$ cat src/rtl/aes_stream_packer_if.sv
// Stream bundle for aes_stream_packer.
// Carries the narrow input stream (s_*) and the block-wide output stream (m_*).
//   slave  : the packer side (consumes s_*, produces m_*)
//   master : the surrounding logic side (produces s_*, consumes m_*)
// Handshake: both streams follow valid/ready rules. A beat or block transfers on a
// rising clock edge where valid and ready are both high. Once valid is raised, the
// producer holds valid and its payload stable until that transfer.
interface aes_stream_packer_if #(
  parameter int BLOCK_W = 128,
  parameter int IN_W    = 8,
  parameter int CW      = $clog2(BLOCK_W / IN_W + 1)
);
  logic [IN_W-1:0]    s_tdata;
  logic               s_tvalid;
  logic               s_tlast;
  logic               s_tready;
  logic [BLOCK_W-1:0] m_tdata;
  logic               m_tvalid;
  logic               m_tlast;
  logic [CW-1:0]      m_tpad;
  logic               m_tready;

  modport slave (
    input  s_tdata, s_tvalid, s_tlast, m_tready,
    output s_tready, m_tdata, m_tvalid, m_tlast, m_tpad
  );

  modport master (
    output s_tdata, s_tvalid, s_tlast, m_tready,
    input  s_tready, m_tdata, m_tvalid, m_tlast, m_tpad
  );
endinterface

$ cat src/rtl/aes_stream_packer.sv
// aes_stream_packer: packs IN_W-bit beats into BLOCK_W-bit blocks for the AES datapath.
// A partial block is flushed on s_tlast or after TimeoutCycles idle cycles, and padded
// with zeros (PAD_MODE 0) or PKCS#7 lane values (PAD_MODE 1).
// Ports:
//   Clk, Rst       clock, synchronous active-high reset
//   En             enable; low discards any held data and returns to FILL
//   TimeoutCycles  idle cycles before a partial block is flushed; 0 disables the timeout
//   bus            stream bundle (slave side): s_* narrow input, m_* block output
//   o_fill         lanes currently held
//   o_timeout      one-cycle pulse when a timeout flush starts
//   o_state        current FSM state (FILL=0, PAD=1, OUT=2) for observation
// The first accepted beat of a block lands in the most significant lane.
module aes_stream_packer #(
  parameter int BLOCK_W   = 128,
  parameter int IN_W      = 8,
  parameter int TIMEOUT_W = 16,
  parameter int PAD_MODE  = 0,
  localparam int LANES    = BLOCK_W / IN_W,
  localparam int CW       = $clog2(LANES + 1)
) (
  input  logic                 Clk,
  input  logic                 Rst,
  input  logic                 En,
  input  logic [TIMEOUT_W-1:0] TimeoutCycles,
  aes_stream_packer_if.slave   bus,
  output logic [CW-1:0]        o_fill,
  output logic                 o_timeout,
  output logic [1:0]           o_state
);

  typedef enum logic [1:0] {
    S_FILL = 2'd0,
    S_PAD  = 2'd1,
    S_OUT  = 2'd2
  } state_t;

  state_t               state_q, state_d;
  logic [CW-1:0]        fill_q, fill_d;
  logic [BLOCK_W-1:0]   data_q, data_d;
  logic                 last_q, last_d;
  logic [CW-1:0]        pad_q, pad_d;
  logic                 pend_q, pend_d;   // PKCS#7: a full frame still owes an all-pad block
  logic [TIMEOUT_W-1:0] idle_q, idle_d;
  logic                 tout_q, tout_d;

  logic                 s_ready;
  logic                 accept;
  logic [TIMEOUT_W-1:0] idle_inc;
  logic [IN_W-1:0]      pad_lane;

  assign s_ready  = (state_q == S_FILL) && En && !Rst;
  assign accept   = bus.s_tvalid && s_ready;
  assign idle_inc = (idle_q == '1) ? idle_q : idle_q + TIMEOUT_W'(1);
  assign pad_lane = (PAD_MODE == 1) ? IN_W'(LANES - int'(fill_q)) : '0;

  always_comb begin
    state_d = state_q;
    fill_d  = fill_q;
    data_d  = data_q;
    last_d  = last_q;
    pad_d   = pad_q;
    pend_d  = pend_q;
    idle_d  = idle_q;
    tout_d  = 1'b0;

    case (state_q)
      S_FILL: begin
        if (accept) begin
          for (int l = 0; l < LANES; l++) begin
            if (fill_q == CW'(l)) data_d[BLOCK_W-1-l*IN_W -: IN_W] = bus.s_tdata;
          end
          fill_d = fill_q + CW'(1);
          idle_d = '0;
          if (fill_q == CW'(LANES - 1)) begin
            state_d = S_OUT;
            pad_d   = '0;
            last_d  = bus.s_tlast;
            // PKCS#7 always pads, so a frame ending exactly on a block boundary
            // needs one extra block made only of padding.
            pend_d  = bus.s_tlast && (PAD_MODE == 1);
          end else if (bus.s_tlast) begin
            state_d = S_PAD;
          end
        end else if (fill_q == '0) begin
          idle_d = '0;
        end else if (TimeoutCycles != '0) begin
          idle_d = idle_inc;
          // ">=" so that lowering TimeoutCycles mid-count still fires.
          if (idle_inc >= TimeoutCycles) begin
            state_d = S_PAD;
            tout_d  = 1'b1;
            idle_d  = '0;
          end
        end
      end

      S_PAD: begin
        for (int l = 0; l < LANES; l++) begin
          if (l >= int'(fill_q)) data_d[BLOCK_W-1-l*IN_W -: IN_W] = pad_lane;
        end
        pad_d   = CW'(LANES) - fill_q;
        last_d  = 1'b1;
        state_d = S_OUT;
      end

      S_OUT: begin
        if (bus.m_tready) begin
          fill_d = '0;
          if (pend_q) begin
            pend_d  = 1'b0;
            state_d = S_PAD;
          end else begin
            state_d = S_FILL;
          end
        end
      end

      default: state_d = S_FILL;
    endcase

    // Disable wins over everything, including an untaken block.
    if (!En) begin
      state_d = S_FILL;
      fill_d  = '0;
      pend_d  = 1'b0;
      idle_d  = '0;
      tout_d  = 1'b0;
    end
  end

  always_ff @(posedge Clk) begin
    if (Rst) begin
      state_q <= S_FILL;
      fill_q  <= '0;
      data_q  <= '0;
      last_q  <= 1'b0;
      pad_q   <= '0;
      pend_q  <= 1'b0;
      idle_q  <= '0;
      tout_q  <= 1'b0;
    end else begin
      state_q <= state_d;
      fill_q  <= fill_d;
      data_q  <= data_d;
      last_q  <= last_d;
      pad_q   <= pad_d;
      pend_q  <= pend_d;
      idle_q  <= idle_d;
      tout_q  <= tout_d;
    end
  end

  assign bus.s_tready = s_ready;
  assign bus.m_tdata  = data_q;
  assign bus.m_tvalid = (state_q == S_OUT);
  assign bus.m_tlast  = last_q;
  assign bus.m_tpad   = pad_q;
  assign o_fill       = fill_q;
  assign o_timeout    = tout_q;
  assign o_state      = state_q;

endmodule

$ cat src/flat_wrapper.sv
// flat-port wrapper written by rule: the top's interface ports become plain ports
module aes_stream_packer_flat 
#(
  parameter int BLOCK_W   = 128,
  parameter int IN_W      = 8,
  parameter int TIMEOUT_W = 16,
  parameter int PAD_MODE  = 0,
  localparam int LANES    = BLOCK_W / IN_W,
  localparam int CW       = $clog2(LANES + 1)
)
  (Clk, Rst, En, TimeoutCycles, o_fill, o_timeout, o_state, bus_s_tdata, bus_s_tvalid, bus_s_tlast, bus_m_tready, bus_s_tready, bus_m_tdata, bus_m_tvalid, bus_m_tlast, bus_m_tpad);
  aes_stream_packer_if #(.BLOCK_W(BLOCK_W), .IN_W(IN_W)) bus_i ();
  input  logic Clk;
  input  logic Rst;
  input  logic En;
  input  logic [TIMEOUT_W-1:0] TimeoutCycles;
  output logic [CW-1:0] o_fill;
  output logic o_timeout;
  output logic [1:0] o_state;
  input wire logic [$bits(bus_i.s_tdata)-1:0] bus_s_tdata;
  input wire logic [$bits(bus_i.s_tvalid)-1:0] bus_s_tvalid;
  input wire logic [$bits(bus_i.s_tlast)-1:0] bus_s_tlast;
  input wire logic [$bits(bus_i.m_tready)-1:0] bus_m_tready;
  output wire logic [$bits(bus_i.s_tready)-1:0] bus_s_tready;
  output wire logic [$bits(bus_i.m_tdata)-1:0] bus_m_tdata;
  output wire logic [$bits(bus_i.m_tvalid)-1:0] bus_m_tvalid;
  output wire logic [$bits(bus_i.m_tlast)-1:0] bus_m_tlast;
  output wire logic [$bits(bus_i.m_tpad)-1:0] bus_m_tpad;
  assign bus_i.s_tdata = bus_s_tdata;
  assign bus_i.s_tvalid = bus_s_tvalid;
  assign bus_i.s_tlast = bus_s_tlast;
  assign bus_i.m_tready = bus_m_tready;
  assign bus_s_tready = bus_i.s_tready;
  assign bus_m_tdata = bus_i.m_tdata;
  assign bus_m_tvalid = bus_i.m_tvalid;
  assign bus_m_tlast = bus_i.m_tlast;
  assign bus_m_tpad = bus_i.m_tpad;
  aes_stream_packer #(.BLOCK_W(BLOCK_W), .IN_W(IN_W), .TIMEOUT_W(TIMEOUT_W), .PAD_MODE(PAD_MODE)) u_core (.Clk(Clk), .Rst(Rst), .En(En), .TimeoutCycles(TimeoutCycles), .bus(bus_i), .o_fill(o_fill), .o_timeout(o_timeout), .o_state(o_state));
endmodule
$ cat config.mk
export PLATFORM = ihp-sg13g2
export DESIGN_NAME = aes_stream_packer_flat
export DESIGN_NICKNAME = d
export VERILOG_FILES = /design/src/rtl/aes_stream_packer_if.sv /design/src/rtl/aes_stream_packer.sv /design/src/flat_wrapper.sv
export SDC_FILE = /design/constraint.sdc
export NUM_CORES = 1
export LEC_CHECK = 0
export BUFFER_PORTS_ARGS = -buffer_cell sg13g2_buf_1
export CORE_MARGIN = 20
export CORE_UTILIZATION = 51
export CTS_CLUSTER_DIAMETER = 50
export DETAILED_ROUTE_END_ITERATION = 10
export PLACE_DENSITY = 0.76
export SLEW_MARGIN = 20
export SYNTH_ARGS = -nofsm -noshare
export SYNTH_HDL_FRONTEND = slang
export SYNTH_SLANG_ARGS = --single-unit
$ cat constraint.sdc
create_clock -name Clk -period 1.8 [get_ports Clk]
set_input_delay 0.36 -clock Clk [delete_from_list [all_inputs] [get_ports Clk]]
set_output_delay 0.36 -clock Clk [all_outputs]
set_load 0.005 [all_outputs]
# Yosys cells after proc, flatten, opt, wreduce, memory -nomap -nowiden

Index checks and enable logic that the tools add are counted.

Add/sub/neg operators: 3
Multiply operators: 0
Div/mod/pow operators: 0
$lt $le $gt $ge: 17
Eq/ne operators: 56
Shift-type cells: 0
Muxes and demuxes: 62
Bitwise logic cells: 3
Reductions and logical operators: 33

Operators by type and width:

| cell                                                                    | count |
|---|---|
| 8-bit two-way mux                                                       | 32 |
| 128-bit one-hot mux with 2 select lines                                 | 1 |
| 128-bit two-way mux                                                     | 1 |
| 16-bit two-way mux                                                      | 5 |
| 4-bit AND reduction                                                     | 17 |
| 5-bit by 4-bit == test with 1-bit output, second input constant         | 8 |
| 4-bit by 5-bit >= comparator with 1-bit output, first input constant    | 8 |
| 2-bit by 1-bit inequality test with 1-bit output, second input constant | 17 |
| 2-bit inequality test, second input constant                            | 17 |
| 5-bit by 3-bit == test with 1-bit output, second input constant         | 4 |
| 3-bit by 5-bit >= comparator with 1-bit output, first input constant    | 4 |
| 5-bit two-way mux                                                       | 4 |
| 5-bit one-hot mux with 2 select lines                                   | 2 |
| 16-bit by 1-bit adder with 16-bit output, second input constant         | 1 |
| 16-bit == test, second input constant                                   | 1 |
| 16-bit >= comparator                                                    | 1 |
| 16-bit nonzero test                                                     | 1 |
| 2-bit two-way mux                                                       | 7 |
| 5-bit by 2-bit == test with 1-bit output, second input constant         | 2 |
| 1-bit by 5-bit >= comparator with 1-bit output, first input constant    | 2 |
| 2-bit by 5-bit >= comparator with 1-bit output, first input constant    | 2 |
| 3-bit by 2-bit inequality test with 1-bit output, second input constant | 3 |
| 1-bit two-way mux                                                       | 7 |
| 2-bit one-hot mux with 3 select lines                                   | 1 |
| 19 further kinds                                                        | 26 |

Register bits: 159
Bits in latches: 0
RAM bits: 0
Memory bits (read-only): 0
Input bits: 30
Output and inout port bits: 144
Logic and storage cells: 197
Memories: 0

# Longest topological paths before layout

Gate-level depths: netlist of run 1.

Word-level depth: 8
Mapped depth: 15
Depth with buffers taken out: 10

# Worst setup path after synthesis of run 1

No wires, ideal clock.

Path type: reg2reg
From: register u_core.idle_q[3]
To: register u_core.idle_q[12]
Setup time: 0.138 ns
Arrival: 1.829 ns
Required time: 1.662 ns
Path slack: -0.167 ns
Stages on the path, launching flop included: 15
Buffers on the path: 4
Clock period less this slack: 1.967 ns
Cells stage by stage: dfrbpq_1 -> buf_8 -> nand4_1 -> buf_4 -> nor4_1 -> mux2_1 -> a21o_1 -> a22oi_1 -> and4_1 -> a221oi_1 -> o21ai_1 -> buf_2 -> buf_8 -> nand3_1 -> a221oi_1

Word-level cells in the longest chain between the ends: 7
Elaborated cells between the ends (all ways): 8
Classes of those cells: add/sub: 1; order compare: 1; eq/ne: 1; mux: 5

RTL lines:

| item                                                                       | line                     | text |
|---|---|---|
| start, declared                                                            | aes_stream_packer.sv:43  | `logic [TIMEOUT_W-1:0] idle_q, idle_d;` |
| start signal, assigned                                                     | aes_stream_packer.sv:148 | `idle_q <= idle_d;` |
| 16-bit by 1-bit adder with 16-bit output or 16-bit == test (tied branches) | aes_stream_packer.sv:53  | `assign idle_inc = (idle_q == '1) ? idle_q : idle_q + TIMEOUT_W'(1);` |
| 16-bit two-way mux (*)                                                     | aes_stream_packer.sv:53  |  |
| 16-bit >= comparator                                                       | aes_stream_packer.sv:89  | `if (idle_inc >= TimeoutCycles) begin` |
| 16-bit two-way mux (*)                                                     | aes_stream_packer.sv:89  |  |
| 16-bit two-way mux (*)                                                     | aes_stream_packer.sv:86  | `end else if (TimeoutCycles != '0) begin` |
| 16-bit two-way mux (*)                                                     | aes_stream_packer.sv:84  | `end else if (fill_q == '0) begin` |
| 16-bit two-way mux (*)                                                     | aes_stream_packer.sv:68  | `if (accept) begin` |

Every way passes the cells marked *; elsewhere a longest branch is shown, timed or not. The select of a mux whose other input is x is not followed.
A chain may end at the register's enable or synchronous reset.

# Final worst setup path of run 1

From: register u_core.idle_q[10]
To: register u_core.idle_q[11]

The elaborated chain is that of the path after synthesis.

==> results of run 1 <==
==> worst max-delay path: cells and delay by family (launching register included) <==
family / cells / cell delay [ps]
multiplexers: 1 / 200
AO/OA/AOI/OAI: 5 / 500
AND/OR/NAND/NOR: 4 / 620
buffers and inverters: 3 / 340
flip-flops: 1 / 180
==> layer usage <==
metal	global-route usage [%]	share of wire [%]	vias up
Metal2	27.3	52	3819
Metal1	-	-	4285
Metal5	0	0	-
Metal4	0.0689	3.1	0
Metal3	16.8	45	219
==> sequential cells by signal, summed over array words and instances (netlist names) <==
signal / flops
u_core.bus.m_tlast: 1
u_core.o_fill: 5
u_core.bus.m_tdata: 128
u_core.bus.m_tpad: 5
u_core.o_timeout: 1
u_core.o_state: 2
u_core.idle_q: 16
==> through the flow <==
stage                     total power [uW]  utilization [%]
after floorplan                       5060                -
after global placement                5200             64.4
after detailed placement              5200             64.4
after CTS                             9030             70.0
after global routing                  9260             70.6
final                                 9020             70.6
==> repair_timing <==
item                                    CTS  global route
setup buffers                             4            11
resized for setup                         8            18
endpoints found under the setup margin   18            21
pin swaps                                15            33
==> layout make-up <==
class / count / area, sq um / share of cell area [%]
Inverter: 25 / 136 / 0.675
Timing Repair Buffer: 400 / 3170 / 15.7
Clock buffer: 49 / 1500 / 7.46
Sequential cell: 158 / 7740 / 38.4
Tie cell: 158 / 1150 / 5.69
Clock inverter: 2 / 10.9 / 0.0540
Multi-Input combinational cell: 683 / 6450 / 32.0
==> cell usage in the layout (no fill, tap or decap), types with 12 or more instances in the layout <==
cell	netlist	routed
buf_1	80	357
dfrbpq_1	158	156
buf_8	3	42
nand3_1	45	45
tiehi	1	158
nand2b_1	72	72
buf_2	18	23
nand4_1	14	14
a22oi_1	42	42
nor2_1	76	76
mux2_1	19	19
buf_16	0	16
a21oi_1	114	111
nor2b_1	34	33
a221oi_1	15	15
o21ai_1	54	54
nand2_1	123	122
nor3_1	12	12
inv_1	25	27
==> kinds of logic (layout without fill, tap and decap cells) <==
kind of cell | Yosys count | after routing | synth area share, %
buffers and inverters | 129 | 476 | 6.56
muxes | 19 | 19 | 2.28
and+or+nand+nor | 426 | 426 | 24.3
other | 1 | 158 | 0.0479
xor gates and xnor gates | 7 | 7 | 0.671
AOI/OAI and AO/OA | 231 | 231 | 15.0
DFF | 158 | 158 | 51.1
==> power groups by stage <==
stage	Combinational [uW]	Sequential, uW	Clock [uW]
3_3_place_gp	348	4850	0
5_1_grt	407	4810	4040
3_5_place_dp	352	4850	0
2_1_floorplan	207	4850	0
4_1_cts	356	4810	3860
6_report	364	4810	3840
==> how the worst max path moves through the flow <==
stage / from / to
after floorplan: u_core.idle_q[0]$_SDFFE_PP0P_ / u_core.idle_q[12]$_SDFFE_PP0P_
after global placement: TimeoutCycles[2] / u_core.idle_q[13]$_SDFFE_PP0P_
after detailed placement: u_core.idle_q[3]$_SDFFE_PP0P_ / u_core.idle_q[12]$_SDFFE_PP0P_
after CTS: u_core.idle_q[7]$_SDFFE_PP0P_ / u_core.idle_q[14]$_SDFFE_PP0P_
after global routing: u_core.idle_q[8]$_SDFFE_PP0P_ / u_core.idle_q[10]$_SDFFE_PP0P_
final: u_core.idle_q[10]$_SDFFE_PP0P_ / u_core.idle_q[11]$_SDFFE_PP0P_
==> metrics.txt, run 1 <==
Clock Power Share=between 40% and 50%; number of top-level design ports=about 170; nets=around 1500; die area=~45000 sq um; Critical Path Max Stage Delay=200 ps; amount of wire on Metal3 after detailed routing=about 17 mm; CTS Hold Bufs=0; final hold violation count=0; total instance count after detailed placement=~1400; cells along the critical path=nand4_1, buf_4, nor4_2, mux2_1, a21o_1, a22oi_1, and4_1, a221oi_1, o21ai_1, buf_4, buf_1, nand3b_1, a22oi_1; Final Slew Violations=0; end point of the most critical hold path=u_core.o_state[0]$_SDFFE_PP0P_; post-DR vias/cell=5.64; share of total power in sequential cells=between 50% and 60%; wire length of the first global-routing pass=~56 mm; Cell Int Power=between 7000 and 8000 uW; status=complete, but fails checks; Final Cell Area=~20000 sq um; share of Yosys cell area claimed by the top area cell type=between 50% and 60%; global route overflow=0; maximum number of pins on one net before global-route repair=17; CTS Buf Count=49; share of power burned in combinational logic=under 10%; number of max-fanout violations in the final report=1; largest driver fanout on the critical path=6; sequential area share after synthesis=51.1%; number of cells on the worst reg-to-reg path=13; startpoint of the worst-slack reg-to-reg timing path=u_core.idle_q[10]$_SDFFE_PP0P_; worst hold-check path type=in2reg; core area=approximately 29000 sq um; LEAKAGE=between 0.6 and 0.7 uW; cell count after synthesis=~970; routability congestion estimate=between 0.5 and 0.6; largest buffer count on any clock path=3; post-route setup TNS=-1840 ps; Pre-antenna DRT Iters=4; Worst Hold Slack=~180 ps; worst-skew pair later-pin latency=about 370 ps; number of fillers in the final layout=between 1000 and 1500; final HPWL from detailed placement=28.9 mm; Worst EP arrival=2220 ps; H-tree lvl count=5; RSZ-0062 raised after global routing=true; Switching Fraction=around 16%; routed length per placed instance=25.2 microns; hold wc startpoint=bus_s_tlast; required time at the worst-slack endpoint=2030 ps; final setup vio count=18; kind of start point of the critical path=flip-flop; sinks on the clock net=about 160; horizontal die dimension=around 210 microns; violated checks=fanout limit, setup timing; Post-synth top cells=dfrbpq_1 (158), nand2_1 (123), a21oi_1 (114); Post-Layout Cell Count=between 1000 and 1500; worst setup path class=reg2reg; Maximum Capacitance Violations=0; worst clock skew=10.9 ps; post-route antenna net violation count=0; final critical-path required period=~2000 ps; # port buffers=between 150 and 200; biggest area contributors in the synthesized netlist=dfrbpq_1 (51%), a21oi_1 (6.8%), nand2_1 (5.9%), nand2b_1 (4.3%), buf_1 (3.8%); wire length reported by the detailed router=~37 mm; setup slack of the worst register-to-register path=-190 ps; DRC violation count after routing=0; number of placement rows=44; fraction of final layout cells sized beyond drive strength 1=around 7.4%; type of element capturing the critical path=flip-flop; post-synth design cell area=15100 sq um; maximum vdd drop=between 0.015 and 0.02 V; final cycle utilization of the critical path=111%; die height=about 210 microns; Metal4 Wirelength=between 1 and 1.5 mm; number of different library cells in the post-synthesis netlist=34; overall via count from detail_route=approximately 8300; total placed instance area=between 15000 and 20000 sq um; top_reg_cell synth=dfrbpq_1; count of warnings emitted by yosys=1; pre-CTS WS=-266 ps; buffer type at the clock tree root=buf_8; worst path setup slack after routing=-194 ps; Well Taps=0; slowest cell on the critical path=mux2_1; clock slew seen by the registers of the worst setup and hold paths=around 30 ps; cell with the most instances after synthesis=dfrbpq_1; clock tree from TritonCTS=built; number of antenna repair diodes=0; initial core utilization=a little over half; Slew Limit Headroom=between 80 and 90%; fmax=around 500 MHz; number of flip-flops and latches in the synthesized netlist=between 150 and 200; R2R Path End=u_core.idle_q[11]$_SDFFE_PP0P_; instance count along the most critical hold path=3; synthesis-to-layout area growth=33.1%; Iter 0 DRT Violations=475; Synth area leader=dfrbpq_1; transition time at the pin with the least slew margin=between 400 and 500 ps; number of global-route vias before repair=8118; initial antenna violation count=0; Avg Inst Size Synth=approximately 16 sq um; Net Switching=1460 uW; overall global routing resource usage=between 10% and 20%; Metal2 Routed Length=around 19 mm; total power divided by cell area=roughly 450 nW/um^2
Power figures use the tool's default switching activity.
==> run 2: changes to the inputs <==
CORE_ASPECT_RATIO = 0.6   (was default)
CORE_UTILIZATION = 40   (was 51)
PLACE_DENSITY = 0.61   (was 0.76)
==> run 2 against run 1 <==
  * The flow still finishes with violations (fanout limit, setup timing)
  * Worst setup slack got worse by 15 ps
  * Sequential power hardly changed
  * Critical path depth grew 1
  * Non-clock buffer count fell by 6
  * Largest cell class unchanged
==> metrics.txt, run 2 (same netlist as run 1, synthesis figures left out) <==
sequential standard cell area=7750 sq um (about the same); wire length reported by the detailed router=39.3 mm (+5.7%); Well Taps=0 (unchanged); worst clock skew=5.27 ps (-5.66 ps); worst path setup slack after routing=-209 ps (-15.1 ps); status=complete, but fails checks; final cycle utilization of the critical path=112% (+0.84 points); post-route antenna net violation count=0 (unchanged); number of top-level design ports=174 (unchanged); worst hold-check path type=in2reg; wire length of the first global-routing pass=59.3 mm (+5.9%); fraction of final layout cells sized beyond drive strength 1=8.71% (+1.3 points); routability congestion estimate=0.530 (-1.0%); post-route setup TNS=-3300 ps (-1450 ps); clock tree from TritonCTS=built; global route overflow=0 (unchanged); largest driver fanout on the critical path=8 (+2); horizontal die dimension=291 microns (+37%); initial core utilization=40.9% (-12 points); CTS Hold Bufs=0 (unchanged); Final Slew Violations=0 (unchanged); number of placement rows=39 (-11%); violated checks=fanout limit, setup timing; transition time at the pin with the least slew margin=428 ps (-47.4 ps); overall global routing resource usage=9.27% (-1.5 points); maximum vdd drop=0.00833 V (-48%); Worst EP arrival=2260 ps (+40 ps); maximum number of pins on one net before global-route repair=17 (unchanged); number of fillers in the final layout=2150 (+57%); worst-skew pair later-pin latency=370 ps (about the same); post-DR vias/cell=5.46 (-3.2%); number of global-route vias before repair=8499 (+4.7%); Slew Limit Headroom=82.9% (+1.9 points); routed length per placed instance=26.7 microns (+6.1%); core area=37000 sq um (+29%); Iter 0 DRT Violations=282 (-41%); slowest cell on the critical path=mux2_1; kind of start point of the critical path=flip-flop; Maximum Capacitance Violations=0 (unchanged); die area=55600 sq um (+23%); buffer type at the clock tree root=buf_8; number of antenna repair diodes=0 (unchanged); H-tree lvl count=5 (unchanged); cells along the critical path=nand4_1, buf_4, nor4_2, mux2_1, a21o_1, a22oi_1, and4_1, a221oi_1, o21ai_1, buf_1, buf_8, buf_8, nand4_1, nand3_1; LEAKAGE=1.14 uW (+78%); footprint of the multi-input gates=6480 sq um (+0.39%); clock slew seen by the registers of the worst setup and hold paths=30 ps (about the same); pre-CTS WS=-220 ps (+46.6 ps); Pre-antenna DRT Iters=4 (unchanged); delay-heaviest family, CP=simple AND/OR/NAND/NOR gates; final setup vio count=18 (unchanged); RSZ-0062 raised after global routing=true; flip-flop count of the largest register after layout=128 (unchanged); overall via count from detail_route=8027 (-3.6%); fmax=498 MHz (-0.75%); worst setup path class=reg2reg; nets=1499 (-0.40%); Final Power=9030 uW (+0.10%); required time at the worst-slack endpoint=2050 ps (+20 ps); synthesis-to-layout area growth=33.5%; final critical-path required period=2010 ps (+15.1 ps); commonest non-fill, non-tap cell in the layout=buf_1; sinks on the clock net=158 (unchanged); # port buffers=173 (unchanged); total power divided by cell area=446 nW/um^2 (-0.18%); die height=191 microns (-10%); CTS Buf Count=49 (unchanged); commonest cells after routing, fill and taps aside=buf_1 (341), tiehi (158), dfrbpq_1 (152), nand2_1 (121), a21oi_1 (109); type of element capturing the critical path=flip-flop; final hold violation count=0 (unchanged); final design utilization=54.6% (-16 points); initial antenna violation count=0 (unchanged); DRC violation count after routing=0 (unchanged); Critical Path Max Stage Delay=200 ps (about the same); number of max-fanout violations in the final report=1 (unchanged); final HPWL from detailed placement=31.2 mm (+8.0%); Buf/Inv on CP=4 (+1); Worst Hold Slack=183 ps (+0.743 ps); largest buffer count on any clock path=3 (unchanged)
==> run 2: power breakdown <==
| part | switching [uW] | total, uW | internal (uW) |
|---|---|---|---|
| Clock | 1200 | 3840 | 2640 |
| Combinational | 251 | 373 | 122 |
| Sequential | 13.2 | 4810 | 4800 |
| Total | 1470 | 9030 | 7560 |
==> run 2: cell type report <==
class	count	share of cell area, %
flip-flops and latches	158	38.3
clock inverters	2	0.0538
clock buffers	49	7.44
tie cells	158	5.67
multi-input cells	683	32.0
repair buffers	394	15.8
inverters	25	0.673
==> run 2: path summary, 6_finish.rpt <==
path	start	end	slack, ps	depth (start not counted)
worst min register to register	u_core.bus.m_tdata[53]$_SDFFE_PP0P_	u_core.bus.m_tdata[53]$_SDFFE_PP0P_	290	2
worst min-delay path	bus_s_tlast	u_core.o_state[0]$_SDFFE_PP0P_	180	3
worst max register to register	u_core.idle_q[7]$_SDFFE_PP0P_	u_core.idle_q[1]$_SDFFE_PP0P_	-210	14
worst max-delay path	u_core.idle_q[7]$_SDFFE_PP0P_	u_core.idle_q[1]$_SDFFE_PP0P_	-210	14
==> run 2: tightest hold or removal path, stage by stage <==
cell	delay [ps]
buf_1	60
nand3b_1	50
nand2b_1	50
==> run 2: routing by layer <==
metal / track usage, % / part of all wire, % / vias up / wire length [microns]
Metal5: 0 / 0 / - / 0
Metal4: 0 / 0.98 / 0 / 384
Metal3: 17.1 / 51 / 83 / 19900
Metal2: 20.3 / 48 / 3666 / 19000
Metal1: - / - / 4278 / -
==> run 2: repair_timing <==
item	CTS	global route
gates resized for setup	19	17
endpoints found under the setup margin	18	31
cloned	0	0
pin swaps	21	7
setup buffers	7	11
==> run 2: metrics by stage <==
stage | instances | area (sq um)
5_1_grt | 1469 | 20200
3_3_place_gp | 1400 | 18400
2_1_floorplan | 1128 | 16300
3_5_place_dp | 1400 | 18400
4_1_cts | 1458 | 20100
6_report | 1469 | 20200
==> run 3: changes to the inputs <==
PLACE_DENSITY = default   (was 0.61)
==> run 3 against run 2 <==
  * Wire length down 0.53%
  * Power up 0.12%
  * Final area up 0.92%
  * Worst setup slack worse by 64 ps
  * Core utilization up 0.50 points
  * Largest cell class unchanged
  * The run still ends with fanout limit, setup timing unresolved
  * Register-to-register slack worse by 60 ps
  * Critical path depth up 2
  * Worst hold slack better by 10 ps
  * Non-clock buffer count up 15
  * First-iteration DRC count up 40%
  * Final cell count up 1.0%
  * Critical endpoint is now u_core.idle_q[3]$_SDFFE_PP0P_
==> metrics.txt, run 3 (same netlist as run 1, synthesis figures left out) <==
synthesis-to-layout area growth=34.7%; Worst EP arrival=2320 ps (+60 ps); path length in cells of the critical path=16 (+2); sinks on the clock net=158 (unchanged); crit path to=u_core.idle_q[3]$_SDFFE_PP0P_; number of max-fanout violations in the final report=1 (unchanged); global route overflow=0 (unchanged); number of fillers in the final layout=2103 (-2.2%); worst hold-check path type=in2reg; flip-flop count of the largest register after layout=128 (unchanged); post-route antenna net violation count=0 (unchanged); Maximum Capacitance Violations=0 (unchanged); initial antenna violation count=0 (unchanged); Final Slew Violations=0 (unchanged); routability congestion estimate=0.542 (+2.2%); initial core utilization=40.9% (unchanged); RSZ-0062 raised after global routing=true; Clock Power Share=42.6% (about the same); largest buffer count on any clock path=3 (unchanged); final HPWL from detailed placement=31.0 mm (-0.83%); final hold violation count=0 (unchanged); final cycle utilization of the critical path=115% (+3.5 points); type of element capturing the critical path=flip-flop; maximum vdd drop=0.0107 V (+29%); # port buffers=173 (unchanged); Cell Int Power=7570 uW (about the same); Well Taps=0 (unchanged); share of total power in sequential cells=53.3% (about the same); final setup vio count=18 (unchanged); number of top-level design ports=174 (unchanged); die area=55600 sq um (unchanged); number of global-route vias before repair=8501 (+0.024%); violated checks=fanout limit, setup timing; Final Cell Area=20400 sq um (+0.92%); routed length per placed instance=26.3 microns (-1.5%); Slew Limit Headroom=79.2% (-3.8 points); worst-skew pair later-pin latency=380 ps (about the same); nets=1514 (+1.0%); pre-CTS WS=-297 ps (-77.0 ps); horizontal die dimension=291 microns (unchanged); Pre-antenna DRT Iters=4 (unchanged); number of cells on the worst reg-to-reg path=16 (+2); worst setup path startpoint=u_core.idle_q[0]$_SDFFE_PP0P_; total power divided by cell area=443 nW/um^2 (-0.80%); H-tree lvl count=5 (unchanged); kind of start point of the critical path=flip-flop; clock slew seen by the registers of the worst setup and hold paths=30 ps (about the same); overall via count from detail_route=8154 (+1.6%); share of power burned in combinational logic=4.2% (about the same); transition time at the pin with the least slew margin=522 ps (+94.8 ps); Critical Path Max Stage Delay=200 ps (about the same); Buf/Inv on CP=7 (+3); clock tree from TritonCTS=built; Switching Fraction=16.3% (+0.032 points); startpoint of the worst-slack reg-to-reg timing path=u_core.idle_q[0]$_SDFFE_PP0P_; die height=191 microns (unchanged); overall global routing resource usage=9.21% (-0.053 points); commonest non-fill, non-tap cell in the layout=buf_1; wire length reported by the detailed router=39.1 mm (-0.53%); delay-heaviest family, CP=buffers and inverters; total placed instance area=18600 sq um (+0.78%); CTS Hold Bufs=0 (unchanged); setup slack of the worst register-to-register path=-270 ps (-60 ps); wire length of the first global-routing pass=58.9 mm (-0.66%); cells along the critical path=nand4_1, buf_4, nor3_2, buf_2, buf_1, buf_1, a221oi_1, or3_1, and4_1, a221oi_1, o21ai_1, buf_8, buf_8, buf_16, nand4_1, nand3_1; maximum number of pins on one net before global-route repair=17 (unchanged); commonest cells after routing, fill and taps aside=buf_1 (358), tiehi (158), dfrbpq_1 (151), nand2_1 (123), a21oi_1 (109); worst setup path class=reg2reg; Net Switching=1470 uW (+0.31%); worst clock skew=5.60 ps (+0.333 ps); buffer type at the clock tree root=buf_8; number of antenna repair diodes=0 (unchanged); post-DR vias/cell=5.49 (+0.56%); core area=37000 sq um (unchanged); fmax=482 MHz (-3.1%); Iter 0 DRT Violations=396 (+40%); CTS Buf Count=49 (unchanged); LEAKAGE=1.14 uW (+0.21%); required time at the worst-slack endpoint=2050 ps (about the same); number of placement rows=39 (unchanged); fraction of final layout cells sized beyond drive strength 1=8.36% (-0.36 points); R2R Path End=u_core.idle_q[3]$_SDFFE_PP0P_; DRC violation count after routing=0 (unchanged); largest driver fanout on the critical path=8 (unchanged); slowest cell on the critical path=dfrbpq_2; status=complete, but fails checks; worst path setup slack after routing=-273 ps (-63.8 ps); final critical-path required period=2070 ps (+63.8 ps)
run 3: power by group through the flow:
stage	combinational (uW)	sequential (uW)	clock, uW
finish	376	4820	3850
global route	421	4820	4040
CTS	367	4820	3860
detailed placement	363	4850	0
global placement	359	4850	0
floorplan	207	4850	0
run 3: repair_timing:
action / in CTS / in global routing
pin swaps: 33 / 30
gates resized for setup: 17 / 11
hold endpoints to repair: 0 / 0
setup buffers: 13 / 11
setup endpoints to repair: 18 / 36
run 3: area by class of cell:
cell class              instances  area [sq um]  share of cell area, %
repair buffers                409          3390                   16.6
flip-flops and latches        158          7750                   38.0
clock buffers                  49          1500                   7.37
tie cells                     158          1150                   5.62
multi-input cells             683          6470                   31.7
inverters                      25           136                  0.667
clock inverters                 2          10.9                 0.0533
run 3: metrics by stage:
stage	instances	hold WS, ps	total power (uW)	TNS [ps]	utilization, %
CTS	1473	180	9050	-2790	54.6
global route	1484	177	9270	-5820	55.2
floorplan	1128	281	5060	-138	-
finish	1484	193	9040	-3750	55.2
global placement	1411	286	5210	-3650	50.1
detailed placement	1411	290	5220	-4640	50.1
run 3: worst min-delay path by stage:
stage	slack, ps	from	to	depth (start not counted)
CTS	180	bus_s_tlast	u_core.o_state[0]$_SDFFE_PP0P_	3
detailed placement	290	u_core.bus.m_tdata[44]$_SDFFE_PP0P_	u_core.bus.m_tdata[44]$_SDFFE_PP0P_	2
global placement	290	u_core.bus.m_tdata[45]$_SDFFE_PP0P_	u_core.bus.m_tdata[45]$_SDFFE_PP0P_	2
global route	180	bus_s_tlast	u_core.o_state[0]$_SDFFE_PP0P_	3
floorplan	280	u_core.bus.m_tpad[1]$_SDFFE_PP0P_	u_core.bus.m_tpad[1]$_SDFFE_PP0P_	2
finish	190	bus_s_tlast	u_core.o_state[0]$_SDFFE_PP0P_	3
run 3: routing by layer:
metal   vias to the layer above  wire length, microns  GRT usage, %
Metal5                        -                     0             0
Metal4                        0                   677             0
Metal3                      146                 19600          16.9
Metal2                     3703                 18800          20.3
Metal1                     4305                     -             -
run 3: tightest hold or removal path, delay by kind of cell:
family | cells | cell delay, ps
and+or+nand+nor | 2 | 100
buffers and inverters | 1 | 80
